==> src/rtl/note_hit_judge.sv <==
// ---------------------------------------------------------------------------
// note_hit_judge
//
// Scores drum-pad presses against the single falling note row drawn by the
// lane display block. Each pad press is judged as a hit (the lane holds an
// unplayed note while the row is inside the hit window), a wrong press (the
// lane holds no unplayed note, inside the window) or ignored (outside the
// window). Notes still unplayed when the row leaves the window count as a miss.
//
// Optional feature macro: PERFECT_BONUS_EN
//   defined   - hits judged with PERF_TOP <= posicionYS <= PERF_BOT add 20
//               instead of 10 and raise perfect_pulse
//   undefined - every hit adds 10, perfect_pulse is held at 0
//
// Ports
//   clk            in   1        system clock
//   reset          in   1        asynchronous active-high reset, clears all state
//   enable         in   1        row (re)start strobe shared with the display
//   contar         in   1        display step strobe
//   posicionYS     in   10       current row top position
//   cubosHileraReg in   5        lanes holding a note in the current row
//   pads           in   5        raw asynchronous pad levels, bit i = lane i
//   hit_pulse      out  5        one-cycle pulse per lane judged a hit
//   perfect_pulse  out  1        one-cycle pulse for a hit in the perfect zone
//   wrong_pulse    out  1        one-cycle pulse on any wrong press
//   miss_pulse     out  1        one-cycle pulse when unplayed notes leave the window
//   score          out  SCORE_W  accumulated score, saturating
//   combo          out  8        consecutive-hit count, saturating at 255
//   max_combo      out  8        highest combo since reset
//   pending        out  5        lanes of the current row not yet hit
// ---------------------------------------------------------------------------
module note_hit_judge #(
    parameter int PUNTOFINAL = 480,
    parameter int WIN_TOP    = 384,
    parameter int WIN_BOT    = 448,
    parameter int PERF_TOP   = 404,
    parameter int PERF_BOT   = 428,
    parameter int SCORE_W    = 16
) (
    input  logic               clk,
    input  logic               reset,
    input  logic               enable,
    input  logic               contar,
    input  logic [9:0]         posicionYS,
    input  logic [4:0]         cubosHileraReg,
    input  logic [4:0]         pads,
    output logic [4:0]         hit_pulse,
    output logic               perfect_pulse,
    output logic               wrong_pulse,
    output logic               miss_pulse,
    output logic [SCORE_W-1:0] score,
    output logic [7:0]         combo,
    output logic [7:0]         max_combo,
    output logic [4:0]         pending
);

    localparam logic [9:0] PUNTOFINAL_L = 10'(PUNTOFINAL);
    localparam logic [9:0] WIN_TOP_L    = 10'(WIN_TOP);
    localparam logic [9:0] WIN_BOT_L    = 10'(WIN_BOT);

    typedef enum logic [1:0] {S_IDLE, S_ABOVE, S_WINDOW, S_BELOW} state_t;

    state_t             state_q, state_d;
    logic [4:0]         pad_s1_q, pad_s2_q, pad_s3_q;
    logic [4:0]         press;
    logic               wrap;
    logic               load_q;
    logic [4:0]         pending_q, pending_d;
    logic [4:0]         hit_pulse_q, hits_d;
    logic               perfect_q, perfect_d;
    logic               wrong_q, wrong_d;
    logic               miss_q, miss_d;
    logic [SCORE_W-1:0] score_q, score_d;
    logic [7:0]         combo_q, combo_d;
    logic [7:0]         max_combo_q, max_combo_d;

    logic               in_window;
    logic [4:0]         wrongs;
    logic [4:0]         perf_hits;
    logic [2:0]         n_hits, n_perf;
    logic [7:0]         score_add;
    logic [SCORE_W+7:0] score_sum;
    logic [8:0]         combo_sum;

    // Per-lane two-flop synchronizer plus one extra stage for edge detection.
    generate
        for (genvar gi = 0; gi < 5; gi++) begin : g_pad_sync
            always_ff @(posedge clk or posedge reset) begin
                if (reset) begin
                    pad_s1_q[gi] <= 1'b0;
                    pad_s2_q[gi] <= 1'b0;
                    pad_s3_q[gi] <= 1'b0;
                end else begin
                    pad_s1_q[gi] <= pads[gi];
                    pad_s2_q[gi] <= pad_s1_q[gi];
                    pad_s3_q[gi] <= pad_s2_q[gi];
                end
            end
            assign press[gi] = pad_s2_q[gi] & ~pad_s3_q[gi];
        end
    endgenerate

    assign wrap = contar && (posicionYS == PUNTOFINAL_L);

    // FSM: state register
    always_ff @(posedge clk or posedge reset) begin
        if (reset) begin
            state_q <= S_IDLE;
        end else begin
            state_q <= state_d;
        end
    end

    // FSM: next state. A row restart (strobe edge or the following load edge)
    // pins the machine to ABOVE so the restart can never look like the row
    // leaving the window.
    always_comb begin
        state_d = state_q;
        if (state_q == S_IDLE) begin
            if (load_q) begin
                state_d = S_ABOVE;
            end
        end else if (enable || wrap || load_q) begin
            state_d = S_ABOVE;
        end else if (posicionYS < WIN_TOP_L) begin
            state_d = S_ABOVE;
        end else if (posicionYS <= WIN_BOT_L) begin
            state_d = S_WINDOW;
        end else begin
            state_d = S_BELOW;
        end
    end

    // FSM: outputs. Presses are judged against the state being entered, so a
    // press on the edge that leaves the window is ignored and the note misses.
    always_comb begin
        in_window = (state_d == S_WINDOW);
        hits_d    = in_window ? (press & pending_q)  : 5'd0;
        wrongs    = in_window ? (press & ~pending_q) : 5'd0;
        wrong_d   = |wrongs;
        miss_d    = (state_q == S_WINDOW) && (state_d == S_BELOW) && (|pending_q);

`ifdef PERFECT_BONUS_EN
        perf_hits = ((posicionYS >= 10'(PERF_TOP)) && (posicionYS <= 10'(PERF_BOT)))
                    ? hits_d : 5'd0;
`else
        perf_hits = 5'd0;
`endif
        perfect_d = |perf_hits;

        if (load_q) begin
            pending_d = cubosHileraReg;
        end else if (miss_d) begin
            pending_d = 5'd0;
        end else begin
            pending_d = pending_q & ~hits_d;
        end

        n_hits = 3'd0;
        n_perf = 3'd0;
        for (int i = 0; i < 5; i++) begin
            n_hits = n_hits + {2'b00, hits_d[i]};
            n_perf = n_perf + {2'b00, perf_hits[i]};
        end

        // A perfect hit earns a second helping of 10 on top of the base 10.
        score_add = (8'(n_hits) * 8'd10) + (8'(n_perf) * 8'd10);
        score_sum = {8'd0, score_q} + {{SCORE_W{1'b0}}, score_add};
        if (score_sum[SCORE_W+7:SCORE_W] != 8'd0) begin
            score_d = {SCORE_W{1'b1}};
        end else begin
            score_d = score_sum[SCORE_W-1:0];
        end

        combo_sum = {1'b0, combo_q} + {6'd0, n_hits};
        if (wrong_d || miss_d) begin
            combo_d = 8'd0;
        end else if (combo_sum[8]) begin
            combo_d = 8'hFF;
        end else begin
            combo_d = combo_sum[7:0];
        end

        max_combo_d = (combo_d > max_combo_q) ? combo_d : max_combo_q;
    end

    always_ff @(posedge clk or posedge reset) begin
        if (reset) begin
            load_q      <= 1'b0;
            pending_q   <= 5'd0;
            hit_pulse_q <= 5'd0;
            perfect_q   <= 1'b0;
            wrong_q     <= 1'b0;
            miss_q      <= 1'b0;
            score_q     <= '0;
            combo_q     <= 8'd0;
            max_combo_q <= 8'd0;
        end else begin
            // The display latches its new lane mask on the strobe edge, so the
            // mask is taken one edge later.
            load_q      <= enable | wrap;
            pending_q   <= pending_d;
            hit_pulse_q <= hits_d;
            perfect_q   <= perfect_d;
            wrong_q     <= wrong_d;
            miss_q      <= miss_d;
            score_q     <= score_d;
            combo_q     <= combo_d;
            max_combo_q <= max_combo_d;
        end
    end

    assign hit_pulse     = hit_pulse_q;
    assign perfect_pulse = perfect_q;
    assign wrong_pulse   = wrong_q;
    assign miss_pulse    = miss_q;
    assign score         = score_q;
    assign combo         = combo_q;
    assign max_combo     = max_combo_q;
    assign pending       = pending_q;

endmodule

==> config.mk <==
export PLATFORM = ihp-sg13g2
export DESIGN_NAME = note_hit_judge
export DESIGN_NICKNAME = d
export VERILOG_FILES = /design/src/rtl/note_hit_judge.sv
export SDC_FILE = /design/constraint.sdc
export NUM_CORES = 1
export LEC_CHECK = 0
export BUFFER_PORTS_ARGS = -buffer_cell sg13g2_buf_2
export CAP_MARGIN = 40
export CORE_ASPECT_RATIO = 0.7
export CORE_MARGIN = 20
export CORE_UTILIZATION = 60
export CTS_BUF_LIST = sg13g2_buf_4
export CTS_CLUSTER_SIZE = 5
export DETAILED_ROUTE_END_ITERATION = 10
export PLACE_DENSITY_LB_ADDON = 0.1
export SLEW_MARGIN = 20
export SYNTH_ARGS = -nofsm -noshare
export SYNTH_HDL_FRONTEND = slang
export SYNTH_SLANG_ARGS = --single-unit
export TNS_END_PERCENT = 5
==> constraint.sdc <==
create_clock -name clk -period 3.6 [get_ports clk]
set_input_delay 0.18 -clock clk [delete_from_list [all_inputs] [get_ports clk]]
set_output_delay 0.18 -clock clk [all_outputs]
set_load 0.05 [all_outputs]
==> impl_results.md, run 1 <==
- Max stage delay on crit path: 0.32 ns
- Buffers on Ports: 67
- Hold WC Path Type: in2reg
- H-tree depth: 4
- DRC: 0
- Detail Placement HPWL: 10,800 microns
- Initial DRC count: 215
- Critical Path RT: 3.76 ns
- Dpl cells: 514
- N_taps: 0
- Worst Setup End Kind: flop
- Initial antenna violation count: 0
- Cell mode on critical path: o21ai_1
- Avg Synthesized Cell Area: 15.2 sq um
- Post-Syn Area: 0.00687 sq mm
- Setup TNS: 0 ns
- Clock Path Buffers: 2
- Routed wire per std cell: 25.6 microns
- Pleak: 226 nW
- Nets: 562
- Post-synthesis register bit count: 62
- CTS tree: built
- # IOs: 69
- Final worst-path cycle share: 0.879
- Largest net degree at the start of global routing: 17
- Max rail drop VDD: 2580 uV
- Worst Tran Pin Value: 0.364 ns
- Die Ht: 130 microns
- Die W: 168 microns
- Core Rows: 22
- Top delay family on crit path: simple AND/OR/NAND/NOR gates
- Clock root cell: buf_4
- Core area: 0.0106 sq mm
- Layout fillers: 508
- Yosys warns: 1
- Final Setup Violations: 0
- Worst skew pair latency: 0.28 ns
- Post-layout minimum cycle time: 3.17 ns
- Seq/Total Area, Yosys: 0.442
- Worst Clk Skew: 0.00962 ns
- CP max stage cell: nand3b_1
- Crit path arrival time: 3.32 ns
- Crit start category: flop
- Total Routing Usage GR: 0.0888
- Crit Path Max Fanout: 8
- Yosys cell types: 36
- Crit-path cells: nand3b_1, buf_1, buf_1, nor2_2, a22oi_1, a21oi_1, a21oi_1, o21ai_1, a221oi_1, o21ai_1, o21ai_1, o21ai_1, and2_1, nand4_1, or4_1, buf_1, nand2_1
- Antenna cells: 0
- Fin cells: 538
- Final hold violations: 0
- Max-fanout violation count: 1
- RePlAce Congestion: 0.547
- Mapped Cells: 452
- Max-cap violations: 0
- Footprint of the multi-input gates: 0.00333 sq mm
- Clock-pin slew on the worst setup and hold paths: 0.04 ns
- Routed vias/inst: 6.53
- Die footprint: 0.0218 sq mm
- Vias in the first global route: 3,619
- Fmax: 316 MHz
- Total CTS buffers: 17
- Most frequent cells in the layout: buf_2, dfrbpq_1, nand2_1
- Area growth from synthesis to layout: 11.7%
- RSZ-0062 raised after global routing: false
- Buffers & Inverters on Critical Path: 3
- Pre-Repair DR Iteration Count: 4
- Reg area: 0.00304 sq mm
- First-pass GRT wire length: 22,300 microns
- Slew HR: 0.855
- CTS resizes: 0
- Most common cell after layout, fill and taps aside: buf_2
- Share of layout cells above drive strength 1: 0.182
- Status: finished, violations left
- DR vias: 3,511
- Initial core utilization: 0.647
- Crit Path Class: reg2reg
- Antenna Nets Post-Route: 0
- Pwr Density: 243 mW/mm^2
- GRT overflow: 0
- Mapped Nets: 476
- Final Max Tran Viols: 0
- Failing checks: max-fanout violations
- WL final: 13,800 microns
- Clock sinks: 62
## state kept, by name, summed over array words and instances, names as in the netlist, 2 cells and up
signal     count
score         16
combo          8
max_combo      8
hit_pulse      5
pad_s1_q       5
pad_s2_q       5
pad_s3_q       5
pending        5
state_q        2
## worst register-to-register path: stages, from the launching register on
cell and delay (ns):
dfrbpq_1 0.23, nand3b_1 0.32, buf_1 0.22, buf_1 0.17, nor2_2 0.17, a22oi_1 0.15
a21oi_1 0.17, a21oi_1 0.07, o21ai_1 0.06, a221oi_1 0.14, o21ai_1 0.14, o21ai_1 0.11
o21ai_1 0.15, and2_1 0.20, nand4_1 0.24, or4_1 0.28, buf_1 0.16, nand2_1 0.06
## final cells by class
type	instances	share of cell area
clock buffer	17	0.0321
clock inverter	2	0.00142
inverter	29	0.0206
multi-input combinational	328	0.434
sequential	62	0.396
tie	1	0.000945
timing repair buffer	99	0.116
## per-stage QoR
step / power, W / setup slack [ns] / instance area, sq um / hold WS, ns / utilization
after floorplan: 0.00142 / 1.13 / 6870 / 0.184 / -
after global placement: 0.00153 / 0.701 / 7340 / 0.184 / 0.691
after detailed placement: 0.00154 / 0.514 / 7340 / 0.184 / 0.691
after CTS: 0.00187 / 0.494 / 7680 / 0.0540 / 0.723
after global routing: 0.00194 / 0.144 / 7680 / 0.0447 / 0.723
final: 0.00187 / 0.434 / 7680 / 0.0682 / 0.723
## routing by layer
| layer | track usage | wire [microns] |
|---|---|---|
| Metal2 | 0.211 | 6520 |
| Metal5 | 0 | 90 |
| Metal3 | 0.153 | 6660 |
| Metal4 | 0 | 523 |
## power by group
| group | internal, W | total [W] | switching, W |
|---|---|---|---|
| clock network | 0.000173 | 0.000334 | 0.000161 |
| registers | 0.00103 | 0.00109 | 0.0000610 |
| logic | 0.000152 | 0.000443 | 0.000290 |
## path summary, 6_finish.rpt
| kind | cells past startpoint | to | startpoint | slack, ns |
|---|---|---|---|---|
| max | 17 | score[10] | pending[0] | 0.43 |
| min | 3 | pending[1] | cubosHileraReg[1] | 0.07 |
| max reg2reg | 17 | score[10] | pending[0] | 0.43 |
| min reg2reg | 0 | pad_s2_q[2] | pad_s1_q[2] | 0.19 |
| max in group asynchronous | 6 | score[5] | reset | 2.46 |
| min in group asynchronous | 2 | combo[6] | reset | 0.23 |
## cells by family (layout without fill, tap and decap cells)
family | after synthesis | count (layout) | synth area share
compound gates | 95 | 95 | 0.143
xor+xnor | 19 | 19 | 0.0401
buf+inv | 61 | 147 | 0.0728
flops | 62 | 62 | 0.442
mux | 6 | 6 | 0.0158
other cells | 1 | 1 | 0.00106
simple gates | 208 | 208 | 0.286
## synth_stat cells
cell / n / area, sq um
a21o_1: 17 / 216
a21oi_1: 29 / 263
a21oi_2: 2 / 29.0
a221oi_1: 6 / 87.1
a22oi_1: 8 / 86.8
and2_1: 15 / 136
and3_1: 1 / 12.7
and4_1: 2 / 29.0
buf_1: 16 / 116
buf_2: 6 / 54.4
buf_4: 7 / 102
buf_8: 3 / 70.8
dfrbpq_1: 62 / 3040
inv_1: 29 / 158
mux2_1: 6 / 109
nand2_1: 34 / 247
nand2_2: 2 / 21.8
nand2b_1: 11 / 99.8
nand3_1: 26 / 236
nand3b_1: 15 / 191
nand4_1: 15 / 163
nor2_1: 32 / 232
nor2_2: 4 / 43.5
nor2b_1: 7 / 63.5
nor2b_2: 1 / 12.7
nor3_1: 14 / 127
nor3_2: 3 / 49.0
nor4_1: 10 / 109
nor4_2: 1 / 21.8
o21ai_1: 33 / 299
or2_1: 8 / 72.6
or3_1: 3 / 38.1
or4_1: 4 / 58.1
tielo: 1 / 7.26
xnor2_1: 12 / 174
xor2_1: 7 / 102
## what timing repair did
item | 4_1_cts | 5_1_grt
setup endpoints to repair | 0 | 0
hold buffers | 5 | 0
hold endpoints to repair | 5 | 0
setup buffers | 0 | 0
(Power assumes the default switching activity.)
==> run 2, diff against run 1 <==
CORE_MARGIN = unset   (was 20)
==> impl_results.md, run 2 (synthesized netlist as in run 1, its figures left out) <==
- Metal3 Resource Use GR: 0.165
- Worst Clk Skew: 0.0124 ns
- Core area: 0.0111 sq mm
- Postcts setup bufs: 0
- Final Max Tran Viols: 0
- Antenna cells: 0
- Switching power of the nets: 0.000518 W
- Worst skew pair latency: 0.29 ns
- Fin Hold WS: 0.0633 ns
- Design Power: 0.00187 W
- Worst hold path cell count: 3
- Initial DRC count: 437
- Total Routing Usage GR: 0.0935
- CTS resizes: 0
- Largest net degree at the start of global routing: 17
- R2r worst-path depth: 15
- Crit Path Class: reg2reg
- CTS Hold Bufs: 5
- Crit-path cells: nand3b_1, xor2_1, and3_1, o21ai_1, nand3_1, o21ai_1, a221oi_1, o21ai_1, o21ai_1, o21ai_1, and2_1, nand4_1, or4_1, buf_1, nand2_1
- Clock-pin slew on the worst setup and hold paths: 0.04 ns
- GRT overflow: 0
- H-tree depth: 4
- WL final: 13,600 microns
- Fin worst setup slack: 0.506 ns
- Critical Path RT: 3.76 ns
- Top Usage Layer GRT: Metal2
- Most frequent cells in the layout: buf_2, dfrbpq_1, nand2_1
- Dpl ws: 0.631 ns
- Int Pwr: 0.00136 W
- Final worst-path cycle share: 0.860
- Nets: 562
- Max reg flops: 16
- Logic pwr share: 0.239
- GRT Metal2 Usage: 0.210
- Post-route cell area: 0.00767 sq mm
- Antenna Nets Post-Route: 0
- Pre-Repair DR Iteration Count: 5
- Slew HR: 0.843
- Clock root cell: buf_4
- Setup TNS: 0 ns
- Worst Setup End Kind: flop
- Clock Path Buffers: 2
- Pleak: 256 nW
- N_taps: 0
- Initial core utilization: 0.619
- Clock sinks: 62
- Die Ht: 125 microns
- Post-layout minimum cycle time: 3.09 ns
- First-pass GRT wire length: 21,800 microns
- Sw frac: 0.277
- Max rail drop VDD: 4710 uV
- Area growth from synthesis to layout: 11.6%
- RSZ-0062 raised after global routing: false
- DR vias: 3,549
- Max-cap violations: 0
- # IOs: 69
- Sequential share of power: 0.581
- Buffers on Ports: 67
- Crit Path Max Fanout: 8
- Crit start category: flop
- Routed vias/inst: 6.60
- DRC: 0
- Cell mode on critical path: o21ai_1
- Crit path arrival time: 3.25 ns
- Routed wire per std cell: 25.3 microns
- CP max stage cell: xor2_1
- Clk pwr share: 0.180
- Max-fanout violation count: 1
- Metal4 Track Usage GR: 0.00201
- CTS tree: built
- Vias in the first global route: 3,579
- Final hold violations: 0
- Detail Placement HPWL: 10,600 microns
- Hold WC Path Type: in2reg
- Fmax: 323 MHz
- Total CTS buffers: 17
- Post-DP Area: 0.00734 sq mm
- Pwr Density: 244 mW/mm^2
- Worst Tran Pin Value: 0.393 ns
- Share of layout cells above drive strength 1: 0.180
- Final Setup Violations: 0
- Max stage delay on crit path: 0.36 ns
- RePlAce Congestion: 0.576
- Failing checks: max-fanout violations
- Die footprint: 0.0203 sq mm
- Most common cell after layout, fill and taps aside: buf_2
- Die W: 163 microns
- Initial antenna violation count: 0
- Status: finished, violations left
- Core Rows: 23
run 2: layout make-up:
cell class / instances / area [sq um]
Fill cell: 546 / 3430
Tie cell: 1 / 7.26
Sequential cell: 62 / 3040
Timing Repair Buffer: 99 / 885
Inverter: 29 / 158
Clock inverter: 2 / 10.9
Multi-Input combinational cell: 328 / 3330
Clock buffer: 17 / 247
run 2: metal layers:
metal	wire [microns]	vias to the layer above
Metal3	6900	143
Metal1	-	1783
Metal5	8	-
Metal4	569	2
Metal2	6160	1621
run 2: per-stage QoR:
step | instances | utilization
after floorplan | 452 | -
after global placement | 514 | 0.661
after detailed placement | 514 | 0.661
after CTS | 538 | 0.691
after global routing | 538 | 0.691
final | 538 | 0.691
run 2: power groups by stage:
stage / logic, W / registers [W] / clock network (W)
CTS: 0.000446 / 0.00109 / 0.000344
detailed placement: 0.000441 / 0.00110 / 0
global route: 0.000481 / 0.00110 / 0.000373
global placement: 0.000436 / 0.00110 / 0
floorplan: 0.000215 / 0.00120 / 0
finish: 0.000447 / 0.00109 / 0.000337
run 2: path summary, 6_finish.rpt:
path / slack, ns / end / from
min: 0.06 / pending[4] / cubosHileraReg[4]
min reg2reg: 0.19 / pad_s2_q[0] / pad_s1_q[0]
min in group asynchronous: 0.20 / state_q[0] / reset
max: 0.51 / score[1] / pending[0]
max in group asynchronous: 2.61 / hit_pulse[4] / reset
max reg2reg: 0.51 / score[1] / pending[0]
run 2: worst max-delay path, delay by kind of cell, from the launching register on:
kind	cells	cell delay [ns]
AO/OA/AOI/OAI	6	0.80
XOR/XNOR	1	0.36
buffers and inverters	1	0.16
flip-flops	1	0.23
AND/OR/NAND/NOR	7	1.43
==> run 3, diff against run 2 <==
GPL_TIMING_DRIVEN = 0   (was unset)
==> impl_results.md, run 3 (synthesized netlist as in run 1, its figures left out) <==
- Cell mode on critical path: buf_1
- Max reg flops: 16
- Initial core utilization: 0.619
- Worst skew pair latency: 0.29 ns
- Routed vias/inst: 6.44
- Clock sinks: 62
- N_taps: 0
- H-tree depth: 4
- Hold Path End: pending[1]
- Final hold violations: 0
- CTS resizes: 0
- Fmax: 318 MHz
- Post-route cell area: 0.00799 sq mm
- Slew HR: 0.850
- Crit start category: flop
- Fin Hold WS: 0.0622 ns
- Pleak: 238 nW
- Die footprint: 0.0203 sq mm
- Footprint of the multi-input gates: 0.00333 sq mm
- Critical R2R Launch: pending[0]
- Setup TNS: 0 ns
- Hold path start: cubosHileraReg[1]
- Total CTS buffers: 17
- Clock Path Buffers: 2
- Clock-pin slew on the worst setup and hold paths: 0.04 ns
- Final Setup Violations: 0
- Pre-Repair DR Iteration Count: 5
- Final Max Tran Viols: 0
- R2r worst-path depth: 20
- Worst Setup End Kind: flop
- Postcts setup bufs: 0
- Max stage delay on crit path: 0.27 ns
- Area growth from synthesis to layout: 16.2%
- CTS Hold Bufs: 5
- Crit-path cells: nand3b_1, buf_4, buf_1, buf_4, buf_1, or4_1, nand3_1, a22oi_1, o21ai_1, nand4_1, nand2_2, mux2_1, a221oi_1, nand3b_1, o21ai_1, nand2_1, buf_2, buf_1, nand3_1, nand4_1
- Max-cap violations: 0
- Detail Placement HPWL: 11,400 microns
- Max rail drop VDD: 4230 uV
- Layout fillers: 539
- Antenna cells: 0
- Total Routing Usage GR: 0.102
- GRT overflow: 0
- Most frequent cells in the layout: buf_2, dfrbpq_1, buf_1
- Hold WC Path Type: in2reg
- # IOs: 69
- Status: finished, violations left
- Vias in the first global route: 3,620
- CP max stage cell: nand4_1
- Crit path arrival time: 3.31 ns
- Die W: 163 microns
- WL final: 14,600 microns
- Core area: 0.0111 sq mm
- Crit Path Class: reg2reg
- Worst Clk Skew: 0.00653 ns
- Antenna Nets Post-Route: 0
- First-pass GRT wire length: 23,600 microns
- Largest net degree at the start of global routing: 17
- Nets: 590
- Initial antenna violation count: 0
- Final worst-path cycle share: 0.873
- Most common cell after layout, fill and taps aside: buf_2
- Core Rows: 23
- DRC: 0
- Worst Tran Pin Value: 0.376 ns
- Post-layout minimum cycle time: 3.14 ns
- Worst hold path cell count: 3
- Failing checks: max-fanout violations
- Reg area: 0.00304 sq mm
- Buffers on Ports: 67
- Critical Path RT: 3.77 ns
- Top delay family on crit path: simple AND/OR/NAND/NOR gates
- RSZ-0062 raised after global routing: false
- Routed wire per std cell: 25.7 microns
- Max-fanout violation count: 1
- Pwr Density: 237 mW/mm^2
- Crit Path Max Fanout: 8
- Share of layout cells above drive strength 1: 0.200
- DR vias: 3,643
- Post-DP Area: 0.00765 sq mm
- R2r endpoint: max_combo[2]
- CTS tree: built
- Die Ht: 125 microns
- Clock root cell: buf_4
- Reg2Reg Setup Slack: 0.46 ns
- RePlAce Congestion: 0.570
- Initial DRC count: 260
- Buffers & Inverters on Critical Path: 6
==> run 3: worst min-delay path, stage by stage <==
cell and delay [ns]:
buf_2 0.06, nand2_1 0.04, o21ai_1 0.04
==> run 3: metal layers <==
layer / wire, microns / track usage
Metal2: 7060 / 0.243
Metal3: 6770 / 0.171
Metal4: 695 / 0.00134
Metal5: 38 / 0
==> run 3: worst max path at each step <==
stage | cells after the start | startpoint | slack [ns] | end
6_report | 20 | pending[0] | 0.46 | max_combo[2]
3_5_place_dp | 20 | pending[0] | 0.53 | max_combo[2]
3_3_place_gp | 18 | pending[0] | 1.05 | max_combo[2]
2_1_floorplan | 18 | pending[2] | 1.13 | score[6]
5_1_grt | 21 | pending[0] | 0.18 | score[9]
4_1_cts | 22 | pending[1] | 0.51 | score[9]
==> run 3: per-stage QoR <==
stage	power (W)	worst slack (ns)	instances	util
after CTS	0.00190	0.513	566	0.720
final	0.00189	0.459	566	0.720
after floorplan	0.00142	1.13	452	-
after global routing	0.00198	0.178	566	0.720
after detailed placement	0.00156	0.527	542	0.689
after global placement	0.00154	1.05	519	0.674
==> run 3: cell type report <==
class | instances | share of cell area
flip-flops and latches | 62 | 0.380
plain buffers | 32 | 0.0429
repair buffers | 95 | 0.107
inverters | 29 | 0.0198
multi-input cells | 328 | 0.417
tie cells | 1 | 0.000908
clock inverters | 2 | 0.00136
clock buffers | 17 | 0.0309
==> run 3: where the power goes <==
group | internal [W] | total (W) | switching, W
Sequential | 0.00103 | 0.00108 | 0.0000480
Clock | 0.000173 | 0.000336 | 0.000163
Combinational | 0.000165 | 0.000478 | 0.000313
